$ cat src/rtl/ps2_host_cmd_ctrl.sv
// PS/2 host-to-keyboard command sequencer: inhibit/RTS handshake, bit shifting on
// keyboard clock edges, line-ack check, and FA/FE reply handling with resend.
module ps2_host_cmd_ctrl #(
    parameter int unsigned INHIBIT_CYC     = 10000,
    parameter int unsigned BIT_TIMEOUT_CYC = 200000,
    parameter int unsigned ACK_TIMEOUT_CYC = 2000000,
    parameter int unsigned MAX_RETRY       = 3
) (
    input  logic       clk_100mhz,
    input  logic       rst_n,
    input  logic       ps2_c_in,
    input  logic       ps2_d_in,
    output logic       ps2_c_oe,
    output logic       ps2_d_oe,
    input  logic       cmd_valid,
    output logic       cmd_ready,
    input  logic [7:0] cmd_byte,
    input  logic       cmd_has_arg,
    input  logic [7:0] arg_byte,
    input  logic       rx_valid,
    input  logic [7:0] rx_data,
    output logic       busy,
    output logic       done,
    output logic       err,
    output logic [1:0] err_code
);

    localparam int unsigned RW = (MAX_RETRY < 1) ? 1 : $clog2(MAX_RETRY + 1);

    localparam logic [3:0] StIdle      = 4'd0;
    localparam logic [3:0] StInhibit   = 4'd1;
    localparam logic [3:0] StRts       = 4'd2;
    localparam logic [3:0] StTx        = 4'd3;
    localparam logic [3:0] StLack      = 4'd4;
    localparam logic [3:0] StWaitClkHi = 4'd5;
    localparam logic [3:0] StReply     = 4'd6;
    localparam logic [3:0] StDone      = 4'd7;
    localparam logic [3:0] StErr       = 4'd8;

    logic [3:0]    state_q, state_d;
    logic [31:0]   timer_q, timer_d;
    logic [3:0]    bit_idx_q, bit_idx_d;
    logic [7:0]    byte_q, byte_d;
    logic [7:0]    arg_q, arg_d;
    logic          has_arg_q, has_arg_d;
    logic          first_q, first_d;
    logic [RW-1:0] retry_q, retry_d;
    logic [1:0]    err_code_q, err_code_d;
    logic          c_oe_q, c_oe_d;
    logic          d_oe_q, d_oe_d;
    logic          busy_q, busy_d;
    logic          done_q, err_q;

    logic [3:0] c_sh_q, d_sh_q;
    logic       c_filt_q, c_filt_d;
    logic       d_filt_q, d_filt_d;
    logic       c_prev_q;
    logic       c_fall;

    // Glitch filter doubles as the pad synchroniser; value only moves on 4 agreeing samples.
    always_comb begin
        c_filt_d = c_filt_q;
        if (c_sh_q == 4'hF) c_filt_d = 1'b1;
        else if (c_sh_q == 4'h0) c_filt_d = 1'b0;
        d_filt_d = d_filt_q;
        if (d_sh_q == 4'hF) d_filt_d = 1'b1;
        else if (d_sh_q == 4'h0) d_filt_d = 1'b0;
    end

    assign c_fall = c_prev_q & ~c_filt_q;

    always_comb begin
        state_d    = state_q;
        timer_d    = timer_q + 32'd1;
        bit_idx_d  = bit_idx_q;
        byte_d     = byte_q;
        arg_d      = arg_q;
        has_arg_d  = has_arg_q;
        first_d    = first_q;
        retry_d    = retry_q;
        err_code_d = err_code_q;
        case (state_q)
            StIdle: begin
                if (cmd_valid) begin
                    state_d    = StInhibit;
                    byte_d     = cmd_byte;
                    arg_d      = arg_byte;
                    has_arg_d  = cmd_has_arg;
                    first_d    = 1'b1;
                    retry_d    = '0;
                    err_code_d = 2'b00;
                end
            end
            StInhibit: begin
                if (timer_q == INHIBIT_CYC - 1) state_d = StRts;
            end
            StRts: begin
                state_d   = StTx;
                bit_idx_d = 4'd0;
            end
            StTx: begin
                if (c_fall) begin
                    timer_d   = '0;
                    bit_idx_d = bit_idx_q + 4'd1;
                    if (bit_idx_q == 4'd9) state_d = StLack;
                end else if (timer_q == BIT_TIMEOUT_CYC - 1) begin
                    state_d    = StErr;
                    err_code_d = 2'b01;
                end
            end
            StLack: begin
                if (c_fall) begin
                    if (!d_filt_q) begin
                        state_d = StWaitClkHi;
                    end else begin
                        state_d    = StErr;
                        err_code_d = 2'b10;
                    end
                end else if (timer_q == BIT_TIMEOUT_CYC - 1) begin
                    state_d    = StErr;
                    err_code_d = 2'b01;
                end
            end
            StWaitClkHi: begin
                if (c_filt_q) state_d = StReply;
            end
            StReply: begin
                if (rx_valid && rx_data == 8'hFA) begin
                    if (first_q && has_arg_q) begin
                        byte_d  = arg_q;
                        first_d = 1'b0;
                        retry_d = '0;
                        state_d = StInhibit;
                    end else begin
                        state_d = StDone;
                    end
                end else if (rx_valid && rx_data == 8'hFE) begin
                    if (retry_q < RW'(MAX_RETRY)) begin
                        retry_d = retry_q + RW'(1);
                        state_d = StInhibit;
                    end else begin
                        state_d    = StErr;
                        err_code_d = 2'b11;
                    end
                end else if (timer_q == ACK_TIMEOUT_CYC - 1) begin
                    state_d    = StErr;
                    err_code_d = 2'b11;
                end
            end
            StDone, StErr: state_d = StIdle;
            default:       state_d = StIdle;
        endcase
        // Every state's timer counts from its own entry.
        if (state_d != state_q) timer_d = '0;
    end

    // Pad drives are registered from next state so they never glitch.
    always_comb begin
        c_oe_d = (state_d == StInhibit) || (state_d == StRts);
        d_oe_d = 1'b0;
        if (state_d == StRts) begin
            d_oe_d = 1'b1;
        end else if (state_d == StTx) begin
            if (state_q != StTx) d_oe_d = 1'b1;
            else if (c_fall) d_oe_d = (bit_idx_q < 4'd8) ? ~byte_q[bit_idx_q[2:0]] : ^byte_q;
            else d_oe_d = d_oe_q;
        end
        busy_d = !(state_d inside {StIdle, StDone, StErr});
    end

    always_ff @(posedge clk_100mhz or negedge rst_n) begin
        if (!rst_n) begin
            state_q    <= StIdle;
            timer_q    <= '0;
            bit_idx_q  <= '0;
            byte_q     <= '0;
            arg_q      <= '0;
            has_arg_q  <= 1'b0;
            first_q    <= 1'b0;
            retry_q    <= '0;
            err_code_q <= 2'b00;
            c_oe_q     <= 1'b0;
            d_oe_q     <= 1'b0;
            busy_q     <= 1'b0;
            done_q     <= 1'b0;
            err_q      <= 1'b0;
            c_sh_q     <= 4'hF;
            d_sh_q     <= 4'hF;
            c_filt_q   <= 1'b1;
            d_filt_q   <= 1'b1;
            c_prev_q   <= 1'b1;
        end else begin
            state_q    <= state_d;
            timer_q    <= timer_d;
            bit_idx_q  <= bit_idx_d;
            byte_q     <= byte_d;
            arg_q      <= arg_d;
            has_arg_q  <= has_arg_d;
            first_q    <= first_d;
            retry_q    <= retry_d;
            err_code_q <= err_code_d;
            c_oe_q     <= c_oe_d;
            d_oe_q     <= d_oe_d;
            busy_q     <= busy_d;
            done_q     <= (state_d == StDone);
            err_q      <= (state_d == StErr);
            c_sh_q     <= {c_sh_q[2:0], ps2_c_in};
            d_sh_q     <= {d_sh_q[2:0], ps2_d_in};
            c_filt_q   <= c_filt_d;
            d_filt_q   <= d_filt_d;
            c_prev_q   <= c_filt_q;
        end
    end

    assign ps2_c_oe  = c_oe_q;
    assign ps2_d_oe  = d_oe_q;
    assign cmd_ready = (state_q == StIdle);
    assign busy      = busy_q;
    assign done      = done_q;
    assign err       = err_q;
    assign err_code  = err_code_q;

endmodule
$ cat config.mk
export PLATFORM = asap7
export DESIGN_NAME = ps2_host_cmd_ctrl
export DESIGN_NICKNAME = d
export VERILOG_FILES = /design/src/rtl/ps2_host_cmd_ctrl.sv
export SDC_FILE = /design/constraint.sdc
export NUM_CORES = 1
export LEC_CHECK = 0
export ABC_AREA = 1
export BUFFER_PORTS_ARGS = -buffer_cell BUFx4_ASAP7_75t_R
export CELL_PAD_IN_SITES_DETAIL_PLACEMENT = 0
export CELL_PAD_IN_SITES_GLOBAL_PLACEMENT = 1
export CORE_MARGIN = 2
export CORE_UTILIZATION = 35
export CORNER = BC
export DETAILED_ROUTE_END_ITERATION = 7
export GPL_TIMING_DRIVEN = 0
export PLACE_DENSITY_LB_ADDON = 0.1
export SLEW_MARGIN = 15
export SYNTH_ARGS = -nofsm -noshare
export SYNTH_HDL_FRONTEND = slang
export SYNTH_SLANG_ARGS = --single-unit
$ cat constraint.sdc
# times in ps, capacitances in fF
create_clock -name clk_100mhz -period 269 [get_ports clk_100mhz]
set_input_delay 53.8 -clock clk_100mhz [delete_from_list [all_inputs] [get_ports clk_100mhz]]
set_output_delay 53.8 -clock clk_100mhz [all_outputs]
set_load 1 [all_outputs]
# --- Yosys cells after proc, flatten, opt, wreduce, memory -nomap -nowiden ---
# Cells that the tools add are included.
word_totals:
  romBits: 0
  word_cells: 136
  mem_bits_rw: 0
  output_inout_bits: 8
  in_bits: 31
  latch_bits: 0
  memories: 0
  regBits: 78
op_classes:
  reduce_logical: 21
  multipliers: 0
  add_sub_neg: 3
  n_div: 0
  shift: 0
  order_cmp: 3
  muxes: 53
  bitwise: 3
  n_eq_ne: 34
ops:
  columns: ["op", "count"]
  rows:
  - ["32-bit 2-to-1 mux", 3]
  - ["4-bit 2-to-1 mux", 13]
  - ["32-bit by 1-bit adder with 32-bit output (second input constant)", 1]
  - ["32-bit by 14-bit equality test with 1-bit output (second input constant)", 1]
  - ["32-bit by 18-bit equality test with 1-bit output (second input constant)", 1]
  - ["32-bit by 21-bit equality test with 1-bit output (second input constant)", 1]
  - ["4-bit one-hot mux with 7 select lines", 1]
  - ["2-bit 2-to-1 mux", 13]
  - ["8-bit 2-to-1 mux", 3]
  - ["3-bit inequality test (second input constant)", 6]
  - ["4-bit by 2-bit equality test with 1-bit output (second input constant)", 4]
  - ["4-bit by 3-bit equality test with 1-bit output (second input constant)", 4]
  - ["4-bit equality test (second input constant)", 4]
  - ["8-bit equality test (second input constant)", 2]
  - ["4-bit zero test", 4]
  - ["8-bit one-hot mux with 2 select lines", 1]
  - ["1-bit 2-to-1 mux", 13]
  - ["2-bit inequality test (second input constant)", 6]
  - ["4-bit by 1-bit equality test with 1-bit output (second input constant)", 2]
  - ["2-bit one-hot mux with 4 select lines", 1]
  - ["4-bit one-hot mux with 2 select lines", 1]
  - ["2-bit nonzero test", 4]
  - ["8-bit XOR reduction", 1]
  - ["7-bit AND reduction", 1]
  - ["other kinds (22)", 26]

# --- Depth between registers and ports, before layout ---
# Gate-level depths: netlist of the first run.
depth:
  word_depth: 8
  ltp_mapped: 14
  ltp_nobuf: 12

# --- Least setup slack after synthesis of the first run ---
# OpenSTA, ideal clock, no wires.
synth_path:
  kind: "register to register"
  start: "reg state_q[2]"
  end: "reg retry_q[1]"
  n_path_buf: 2
  required_time_ps: 254.3
  synth_period_minus_slack_ps: 252.4
  arrival_time_ps: 237.7
  setup_time_ps: 14.7
  path_stages_with_launch: 11
  setup_slack_ps: 16.6
  cell_sequence: "DFFASRHQNx1 -> INVx3 -> NAND3x1 -> NOR2x1 -> BUFx3 -> NAND2x1 -> AO21x1 -> INVx1 -> OAI21x1 -> BUFx6f -> OA21x2"
synth_between:
  elab_chain_cells: 3
  elab_cells_between_ends: 9
  classes_between: "5 x eq/ne; 1 x mux; 3 x reduce/logical"
synth_rtl:
  columns: ["element", "line_no", "rtl"]
  rows:
  - ["start: declaration", "40", "logic [3:0] state_q, state_d;"]
  - ["start signal: assignment", "173", "state_q <= StIdle;"]
  - ["start signal: assignment", "193", "state_q <= state_d;"]
  - ["4-bit by 3-bit equality test with 1-bit output / 4-bit zero test (equally long branches)", "82", "case (state_q)"]
  - ["3-bit inequality test (no line), or another cell as far along", null, null]
  - ["5-bit AND reduction (no line)", null, null]
  - ["end signal: assignment", "200", "retry_q <= retry_d;"]
  - ["end: declaration", "47", "logic [RW-1:0] retry_q, retry_d;"]
# Several ways; a longest one is shown, not always the timed one.
# A chain may end at the register's enable or synchronous reset.

# --- Worst setup path after layout of the first run ---
layout_path:
  start: "reg state_q[1]"
  end: "reg timer_q[10]"
layout_between:
  elab_chain_cells: 6
  elab_cells_between_ends: 21
  classes_between: "7 x eq/ne; 13 x mux; 1 x reduce/logical"
layout_rtl:
  columns: ["element", "line_no", "rtl"]
  rows:
  - ["4-bit 2-to-1 mux", "145", "end else if (timer_q == ACK_TIMEOUT_CYC - 1) begin"]
  - ["4-bit 2-to-1 mux", "137", "end else if (rx_valid && rx_data == 8'hFE) begin"]
  - ["4-bit 2-to-1 mux", "128", "if (rx_valid && rx_data == 8'hFA) begin"]
  - ["4-bit one-hot mux with 7 select lines", "82", null]
  - ["4-bit inequality test", "154", "if (state_d != state_q) timer_d = '0;"]
  - ["32-bit 2-to-1 mux (*)", "154", null]
  - ["net timer_d[10]", "41", "logic [31:0] timer_q, timer_d;"]
  - ["end signal: assignment", "194", "timer_q <= timer_d;"]
  - ["end: declaration", "41", null]
# The timed path passes the listed nets; every way through them passes the cells marked *.

==> results of run 1 <==
## state kept, by name (all words and copies together), names as in the netlist, 2 cells and up
name	count
bit_idx_q	4
err_code	2
c_sh_q	4
arg_q	8
state_q	3
timer_q	32
retry_q	2
byte_q	8
d_sh_q	4
## per-stage QoR
step           setup slack, ps  cell area (sq um)  power (mW)
4_1_cts                 0.2874              93.25       1.413
3_3_place_gp            -19.01              89.16       1.079
6_report                 7.965              94.76       1.423
2_1_floorplan            16.64              82.13      0.9859
5_1_grt               -0.02931              94.76       1.481
3_5_place_dp            -15.48              89.16       1.083
## per-layer routing
| layer | wire length [um] | share of wire (%) | vias to the layer above | global-route usage, % |
|---|---|---|---|---|
| M5 | 37 | 2.3 | 0 | 1.373 |
| M1 | - | - | 2183 | - |
| M3 | 775 | 47 | 164 | 10.91 |
| M4 | 78 | 4.8 | 37 | 1.497 |
| M7 | 0 | 0 | - | 0 |
| M2 | 739 | 45 | 3087 | 13.15 |
| M6 | 0 | 0 | 0 | 0 |
## timing repair
| action | 4_1_cts | 5_1_grt |
|---|---|---|
| setup endpoints to repair | 40 | 39 |
| resized for setup | 7 | 3 |
| pin swaps | 2 | 3 |
| gates cloned | 1 | 0 |
| hold buffers | 0 | 1 |
| endpoints found under the hold margin | 0 | 1 |
| setup buffers | 12 | 13 |
## area by class of cell
class | count | area share (%)
multi-input combinational | 436 | 46.48
sequential | 77 | 30.80
timing repair buffer | 65 | 6.847
inverter | 87 | 4.231
tie | 77 | 3.554
tap | 108 | 3.324
buffer | 20 | 2.077
clock inverter | 7 | 1.708
clock buffer | 9 | 0.9694
## worst paths after layout
| kind | from | endpoint | slack [ps] |
|---|---|---|---|
| max | state_q[1] | timer_q[10] | 8 |
| min | ps2_d_in | d_sh_q[0] | 5 |
| max reg2reg | state_q[1] | timer_q[10] | 8 |
| min reg2reg | c_sh_q[2] | c_sh_q[3] | 38 |
| max in group asynchronous | rst_n | c_prev_q | 141 |
| min in group asynchronous | rst_n | done | 18 |
## report_power, final
part           internal (mW)  switching [mW]  total (mW)
sequential             0.416          0.0566       0.472
clock                  0.105           0.197       0.302
combinational          0.294           0.355       0.649
## cell usage in the layout (no fill, tap or decap), types with 2 or more instances in the layout
cell	synthesis	layout
NOR2x1	118	116
INVx2	2	3
TIEHIx1	1	77
OR5x1	2	2
NAND2x2	3	5
BUFx2	13	14
XNOR2x2	3	3
BUFx4	0	47
XOR2x2	7	7
OR3x1	2	2
AND2x2	19	19
AO21x1	42	42
BUFx6f	5	8
NOR3x1	2	2
DFFASRHQNx1	77	77
INVx1	80	79
NAND2x1	96	94
BUFx3	1	21
NAND3x1	15	15
OR4x1	5	5
OA21x2	10	10
NOR2x2	12	14
AND4x1	8	8
AND3x1	17	16
AOI21x1	21	21
BUFx4f	1	3
INVx3	4	6
OR2x2	6	6
OAI21x1	41	41
CKINVDCx6p67	0	3
AND3x4	1	2
## kinds of logic (layout without fill, tap and decap cells)
logic type      after synthesis  count (layout)  share of synthesized area [%]
flops                        77              77                          37.04
simple gates                307             307                          37.26
xor+xnor                     10              10                          2.035
buf+inv                     107             188                          7.456
compound gates              119             119                          16.15
other cells                   1              77                        0.05550
==> qor.txt, run 1 <==
run status -> finished clean
Post-Route Setup TNS -> 0 ps
Min Hold Slack -> 5.460 ps
TritonCTS buffer count -> 9
Fin. Hold Viols -> 0
# diodes -> 0
final setup vio count -> 0
DRC -> 0
Power Density -> 15020 mW/mm^2
sequential share of the synthesized area -> 37.04%
worst slew pin tran -> 230.2 ps
Die ar. -> 361.2 sq um
via count -> 5471
area of the multi-input gates -> 44.05 sq um
Synth-to-Final Area Change -> 20.24%
port bufs -> 38
first-pass detailed-route iteration total -> 3
slowest CP cell -> DFFASRHQNx1
CP Max Fanout -> 6
layout filler cell count -> 1166
core footprint -> 217.3 sq um
gr ovfl total -> 0
Setup CP Type -> reg2reg
Avg Vias per Cell -> 6.175
Routed WL per cell -> 1.842 um
top cell type's share of synthesized area -> 37.04%
largest net degree at the start of global routing -> 78
Initial Util -> 36.27%
Max Cap Viol -> 0
post-route antenna net violation count -> 0
WP data required -> 307 ps
drt total wl -> 1632 um
CTS Buffer Depth -> 2
Max Slew Vio Count -> 0
HP Class -> in2reg
commonest cells in the netlist -> NOR2x1 (118), NAND2x1 (96), INVx1 (80), DFFASRHQNx1 (77), AO21x1 (42)
top-count cell post-synth -> NOR2x1
CTS Sinks -> 77
Final Cycle Share -> 97.04%
Main synth FF type -> DFFASRHQNx1
num rows -> 54
Total GRT Usage -> 5.532%
Synth warnings -> 1
Worst Setup End Kind -> register
leading area contributor after synthesis -> DFFASRHQNx1
Cell Area, Synth -> 78.81 sq um
Post-Synthesis Cells -> 621
Initial DRC Count -> 90
global-route wire length before repair -> 2601 um
routability-driven placement congestion ratio -> 0.5707
Arrival @ worst endpoint -> 299 ps
die width -> 19.01 um
instance count on the critical path -> 14
cells along the critical path -> INVx2, NOR2x1, NAND2x1, NOR2x1, NOR2x1, NAND2x1, AOI21x1, NAND2x1, INVx1, AOI21x1, OAI21x1, BUFx6f, BUFx10, NOR2x2
final core utilization -> 43.61%
library cells used by synthesis -> 36
Clk Tree Root Cell -> BUFx4
Cells after DPL -> 843
Sequential Area -> 29.19 sq um
asr flop ratio synth -> 100.0%
Worst path top cell family by delay -> simple AND/OR/NAND/NOR gates
layout net count -> 804
die boundary height -> 19.01 um
hold path cells -> 1
Final HPWL DP -> 1229 um
max frequency -> 3831 MHz
Worst setup SP type -> register
Clock Skew -> 4.234 ps
Worst-path clk slew -> 21 ps
buffer and inverter count on the worst path -> 4
Critical Path Max Stage Delay -> 56 ps
post-route insts no fill -> 886
register bit total from synthesis -> 77
share of cells above drive strength 1 -> 22.49%
htree depth -> 3
vias in the first global route -> 5057
leak pwr -> 51.19 nW
top cells by area, synth -> DFFASRHQNx1 (37%), NOR2x1 (13%), NAND2x1 (11%)
headroom to the max-slew limit -> 28.08%
clock latency on the worst-skew pair -> 51 ps
CTS tree -> done
Peak VDD IR -> 4944 uV
Syn Area/Cell -> 0.1269 sq um
total I/O pin count -> 39
Min Clock Period, post-route -> 261.0 ps
reg2reg path depth -> 14
No activity file was read; power rests on OpenSTA's default activity.
==> inputs of run 2 (changes only) <==
--- a/config.mk
+++ b/config.mk
@@ -14,7 +14,7 @@
 export CORNER = BC
 export DETAILED_ROUTE_END_ITERATION = 7
 export GPL_TIMING_DRIVEN = 0
-export PLACE_DENSITY_LB_ADDON = 0.1
+export PLACE_DENSITY = 0.72
 export SLEW_MARGIN = 15
 export SYNTH_ARGS = -nofsm -noshare
 export SYNTH_HDL_FRONTEND = slang
==> run 2 against run 1 <==
Against the previous run:
- via count decreased by 0.86%
- sequential share of layout area increased by 0.10 points
- clock-buffer cell count increased by 1
- utilization decreased by 0.14 points
- worst setup slack got worse by 2.6 ps
- critical path depth decreased by 2
- maximum frequency decreased by 0.98%
==> qor.txt, run 2 (synthesized netlist as in run 1, its figures left out) <==
clock latency on the worst-skew pair -> 50 ps (about the same)
share of cells above drive strength 1 -> 22.41% (-0.084 points)
Final Cycle Share -> 98.00% (+0.96 points)
Min Hold Slack -> 5.241 ps (-0.2185 ps)
area of the multi-input gates -> 44.25 sq um (+0.46%)
Sequential Area -> 29.19 sq um (unchanged)
vias in the first global route -> 5053 (-0.079%)
# diodes -> 0 (unchanged)
HP Class -> in2reg
die boundary height -> 19.01 um (unchanged)
gr ovfl total -> 0 (unchanged)
worst flop-to-flop path startpoint -> timer_q[16]
Setup WS pre-CTS -> -13.73 ps (+1.746 ps)
CTS Sinks -> 77 (unchanged)
Clock Skew -> 4.138 ps (-0.09643 ps)
Routed WL per cell -> 1.765 um (-4.2%)
DRC -> 0 (unchanged)
Initial Util -> 36.27% (unchanged)
number of flip-flops in the largest register -> 32 (unchanged)
hold path cells -> 1 (unchanged)
run status -> finished clean
max frequency -> 3793 MHz (-0.98%)
Initial DRC Count -> 103 (+14%)
commonest cells after routing, fill and taps aside -> NOR2x1 (116), NAND2x1 (93), INVx1 (78), DFFASRHQNx1 (77), TIEHIx1 (77)
Die ar. -> 361.2 sq um (unchanged)
top flop regs -> timer_q: 32 flops, arg_q: 8 flops, byte_q: 8 flops
Min Clock Period, post-route -> 263.6 ps (+2.581 ps)
M2 WL -> 657 um (-11%)
reg2reg path depth -> 12 (-2)
num rows -> 54 (unchanged)
port bufs -> 38 (unchanged)
Worst-path clk slew -> 21 ps (about the same)
sw power -> 604.6 uW (-0.55%)
Worst R2R End -> timer_q[24]
final setup vio count -> 0 (unchanged)
htree depth -> 3 (unchanged)
Final HPWL DP -> 1191 um (-3.1%)
Worst Setup End Kind -> register
M4 wire length -> 82 um (+5.1%)
Worst setup SP type -> register
core footprint -> 217.3 sq um (unchanged)
routability-driven placement congestion ratio -> 0.5597 (-1.9%)
Hold Startpoint -> ps2_d_in
R2R setup slack -> 5 ps (-3 ps)
largest net degree at the start of global routing -> 78 (unchanged)
M3 Routed Length -> 765 um (-1.3%)
post-route antenna net violation count -> 0 (unchanged)
commonest non-fill, non-tap cell in the layout -> NOR2x1
Worst Hold Endpoint -> d_sh_q[0]
part of the power in registers -> 32.9% (-0.3 points)
Arrival @ worst endpoint -> 300 ps (about the same)
Final WS setup -> 5.384 ps (-2.581 ps)
Setup CP Type -> reg2reg
Clk Tree Root Cell -> BUFx4
clock share of power -> 22.3% (+1.1 points)
layout net count -> 798 (-0.75%)
layout filler cell count -> 1156 (-0.86%)
Fin. Hold Viols -> 0 (unchanged)
leak pwr -> 50.67 nW (-1.0%)
Synth-to-Final Area Change -> 19.85%
Total GRT Usage -> 5.205% (-0.33 points)
Max Cap Viol -> 0 (unchanged)
total I/O pin count -> 39 (unchanged)
worst slew pin tran -> 171.8 ps (-58.34 ps)
logic gate share of total power -> 44.8% (-0.8 points)
CTS Buffer Depth -> 2 (unchanged)
Peak VDD IR -> 4970 uV (+0.52%)
via count -> 5424 (-0.86%)
Reg with most FFs -> timer_q
global-route wire length before repair -> 2475 um (-4.8%)
die width -> 19.01 um (unchanged)
Power Density -> 15190 mW/mm^2 (+1.1%)
headroom to the max-slew limit -> 46.31% (+18 points)
internal power -> 830.0 uW (+1.8%)
TritonCTS buffer count -> 9 (unchanged)
Max Slew Vio Count -> 0 (unchanged)
first-pass detailed-route iteration total -> 3 (unchanged)
sw frac -> 42.14% (-0.58 points)
CP Max Fanout -> 10 (+4)
WP data required -> 305 ps (-2 ps)
CTS tree -> done
drt total wl -> 1553 um (-4.8%)
Avg Vias per Cell -> 6.164 (-0.18%)
highest metal used -> M5
-- run 2: worst max-delay path by stage --
stage / start / endpoint / slack [ps] / depth (start not counted)
after detailed placement: state_q[2] / timer_q[10] / -14 / 11
after global placement: state_q[2] / timer_q[10] / -14 / 11
after CTS: state_q[2] / timer_q[24] / 0.5 / 12
final: timer_q[16] / timer_q[24] / 5 / 12
after floorplan: state_q[2] / retry_q[1] / 17 / 10
after global routing: timer_q[13] / timer_q[23] / -0.5 / 14
-- run 2: cell type report --
cell class	instances	share of cell area, %
flip-flops and latches	77	30.90
repair buffers	59	6.236
tie cells	77	3.566
clock inverters	6	1.636
clock buffers	10	1.220
inverters	87	4.261
well taps	108	3.334
multi-input cells	436	46.85
plain buffers	20	1.991
-- run 2: worst max-delay path: stages, from the launching register on --
cell,delay [ps]
DFFASRHQNx1,60
NOR2x1,26
NAND2x1,17
NOR2x1,14
NAND2x1,19
OAI21x1,10
OAI21x1,14
NOR3x1,14
NOR2x1,11
OAI21x1,11
BUFx6f,16
BUFx6f,20
NOR2x1,8
-- run 2: per-stage QoR --
step / setup TNS [ps] / cells / area (sq um) / total power, mW / utilization [%]
after floorplan: 0 / 697 / 82.13 / 0.9859 / -
after global placement: -340.6 / 843 / 89.16 / 1.072 / 41.03
after detailed placement: -322.6 / 843 / 89.16 / 1.080 / 41.03
after CTS: 0 / 864 / 92.48 / 1.424 / 42.56
after global routing: -1.904 / 880 / 94.45 / 1.491 / 43.46
final: 0 / 880 / 94.45 / 1.435 / 43.46
-- run 2: layer usage --
| metal | up-vias | GRT usage (%) |
|---|---|---|
| M7 | - | 0 |
| M6 | 0 | 0 |
| M5 | 0 | 1.659 |
| M4 | 40 | 1.336 |
| M3 | 206 | 10.30 |
| M2 | 3008 | 12.07 |
| M1 | 2170 | - |
-- run 2: power groups by stage --
stage          Clock (mW)  Sequential, mW  Combinational [mW]
6_report            0.319           0.473               0.643
5_1_grt             0.340           0.478               0.673
4_1_cts             0.327           0.474               0.623
3_5_place_dp            0           0.485               0.595
3_3_place_gp            0           0.484               0.589
2_1_floorplan           0           0.478               0.507
-- run 2: what timing repair did --
action | CTS | global route
resized for setup | 5 | 9
setup buffers | 4 | 16
pin swaps | 1 | 5
gates cloned | 1 | 0
setup endpoints to repair | 40 | 42
hold buffers | 0 | 0
==> inputs of run 3 (changes only) <==
--- a/config.mk
+++ b/config.mk
@@ -9,9 +9,11 @@
 export BUFFER_PORTS_ARGS = -buffer_cell BUFx4_ASAP7_75t_R
 export CELL_PAD_IN_SITES_DETAIL_PLACEMENT = 0
 export CELL_PAD_IN_SITES_GLOBAL_PLACEMENT = 1
+export CORE_ASPECT_RATIO = 0.9
 export CORE_MARGIN = 2
 export CORE_UTILIZATION = 35
 export CORNER = BC
+export CTS_BUF_LIST = BUFx16f_ASAP7_75t_R
 export DETAILED_ROUTE_END_ITERATION = 7
 export GPL_TIMING_DRIVEN = 0
 export PLACE_DENSITY = 0.72
==> run 3 against run 2 <==
Against the previous run:
- global-route usage rose by 0.15 points
- clock-buffer cell count shrank 1
- die area is essentially flat
- total power up 19%
- largest cell class unchanged
- highest routed layer unchanged
==> qor.txt, run 3 (synthesized netlist as in run 1, its figures left out) <==
run status -> finished clean
top flop regs -> timer_q: 32 flops, arg_q: 8 flops, byte_q: 8 flops
DRC -> 0 (unchanged)
headroom to the max-slew limit -> 34.68% (-12 points)
die width -> 19.82 um (+4.3%)
Avg Vias per Cell -> 6.217 (+0.86%)
routability-driven placement congestion ratio -> 0.5612 (+0.27%)
Peak VDD IR -> 7083 uV (+43%)
CTS Sinks -> 77 (unchanged)
Min Clock Period, post-route -> 261.5 ps (-2.136 ps)
die boundary height -> 18.23 um (-4.1%)
htree depth -> 3 (unchanged)
Die ar. -> 361.3 sq um (about the same)
vias in the first global route -> 5190 (+2.7%)
M4 wire length -> 95 um (+16%)
Arrival @ worst endpoint -> 285 ps (-15 ps)
CTS Hold Bufs -> 0 (unchanged)
share of cells above drive strength 1 -> 22.88% (+0.47 points)
commonest cells after routing, fill and taps aside -> NOR2x1 (115), NAND2x1 (94), INVx1 (77), DFFASRHQNx1 (77), TIEHIx1 (77)
max frequency -> 3824 MHz (+0.82%)
clock latency on the worst-skew pair -> 40 ps (-11 ps)
Synth-to-Final Area Change -> 23.26%
TritonCTS buffer count -> 9 (unchanged)
port bufs -> 38 (unchanged)
Initial Util -> 35.72% (-0.55 points)
M3 Routed Length -> 759 um (-0.78%)
Final HPWL DP -> 1190 um (about the same)
# diodes -> 0 (unchanged)
PnR Total Power -> 1.705 mW (+19%)
Cells after DPL -> 839 (-0.47%)
Reg with most FFs -> timer_q
Total GRT Usage -> 5.353% (+0.15 points)
post-route insts no fill -> 882 (+0.23%)
core footprint -> 220.6 sq um (+1.5%)
post-route cell area -> 97.13 sq um (+2.8%)
post-route antenna net violation count -> 0 (unchanged)
Worst-path clk slew -> 11 ps (-10 ps)
commonest non-fill, non-tap cell in the layout -> NOR2x1
CP Max Fanout -> 6 (-4)
RSZ-0062 raised after global routing -> yes
Initial DRC Count -> 81 (-21%)
global-route wire length before repair -> 2521 um (+1.9%)
leak pwr -> 53.57 nW (+5.7%)
worst slew pin tran -> 209.0 ps (+37.20 ps)
Max Slew Vio Count -> 0 (unchanged)
Fin. Hold Viols -> 0 (unchanged)
Final Cycle Share -> 97.20% (-0.79 points)
number of flip-flops in the largest register -> 32 (unchanged)
total I/O pin count -> 39 (unchanged)
drt total wl -> 1569 um (+1.0%)
layout net count -> 804 (+0.75%)
R2R setup slack -> 8 ps (+2 ps)
WP data required -> 292 ps (-13 ps)
Post-DP Area -> 89.04 sq um (-0.13%)
Worst setup SP type -> register
Worst Setup End Kind -> register
num rows -> 52 (-3.7%)
final core utilization -> 44.03% (+0.56 points)
CTS Buffer Depth -> 2 (unchanged)
Routed WL per cell -> 1.779 um (+0.80%)
first-pass detailed-route iteration total -> 4 (+1)
Clock Skew -> 4.022 ps (-0.1154 ps)
Clk Tree Root Cell -> BUFx16f
CTS tree -> done
Setup CP Type -> reg2reg
HP Class -> in2reg
Power Density -> 17550 mW/mm^2 (+16%)
largest net degree at the start of global routing -> 78 (unchanged)
final setup vio count -> 0 (unchanged)
gr ovfl total -> 0 (unchanged)
M2 WL -> 661 um (+0.61%)
Max Cap Viol -> 0 (unchanged)
via count -> 5483 (+1.1%)
## run 3: path summary, 6_finish.rpt
path                             startpoint     endpoint  cells after the start
worst max-delay path            timer_q[29]  timer_q[22]                     13
worst min-delay path               ps2_c_in    c_sh_q[0]                      1
worst max register to register  timer_q[29]  timer_q[22]                     13
worst min register to register    d_sh_q[2]    d_sh_q[3]                      1
max in group asynchronous             rst_n    d_sh_q[2]                      1
min in group asynchronous             rst_n  timer_q[16]                      1
## run 3: final cells by class
| type | count | area (sq um) |
|---|---|---|
| inverter | 87 | 4.053 |
| timing repair buffer | 65 | 6.357 |
| multi-input combinational | 436 | 44.10 |
| tie | 77 | 3.368 |
| tap | 104 | 3.033 |
| clock buffer | 9 | 2.887 |
| buffer | 20 | 2.027 |
| fill | 1146 | 123.5 |
| clock inverter | 7 | 2.114 |
| sequential | 77 | 29.19 |
## run 3: critical path: stages, from the launching register on
cell	delay, ps
DFFASRHQNx1	53
NAND2x1	21
NOR2x1	13
NAND2x1	13
INVx1	13
NAND2x1	20
OAI21x1	10
OAI21x1	14
NOR3x1	14
NOR2x1	12
OAI21x1	11
BUFx6f	16
BUFx3	21
NOR2x1	8
## run 3: routing by layer
metal | track usage [%] | part of all wire [%]
M2 | 12.45 | 42
M3 | 10.62 | 48
M4 | 1.307 | 6.1
M5 | 1.711 | 3.4
M6 | 0 | 0
M7 | 0 | 0
## run 3: repair_timing
action | in CTS | in global routing
gates cloned | 1 | 1
resized for setup | 3 | 14
setup buffers | 5 | 20
setup endpoints to repair | 40 | 42
pin swaps | 1 | 6
## run 3: report_power, final
part / switching, mW / internal (mW) / leakage, nW
registers: 0.0571 / 0.420 / 8.23
clock network: 0.240 / 0.333 / 3.73
logic: 0.357 / 0.298 / 41.6
## run 3: stage by stage
step,TNS (ps),hold slack [ps],worst slack (ps)
2_1_floorplan,0,28.01,16.64
3_3_place_gp,-236.6,36.55,-11.81
3_5_place_dp,-326.6,37.56,-13.77
4_1_cts,0,12.78,0.1928
5_1_grt,-3.291,16.65,-1.274
6_report,0,19.28,7.520
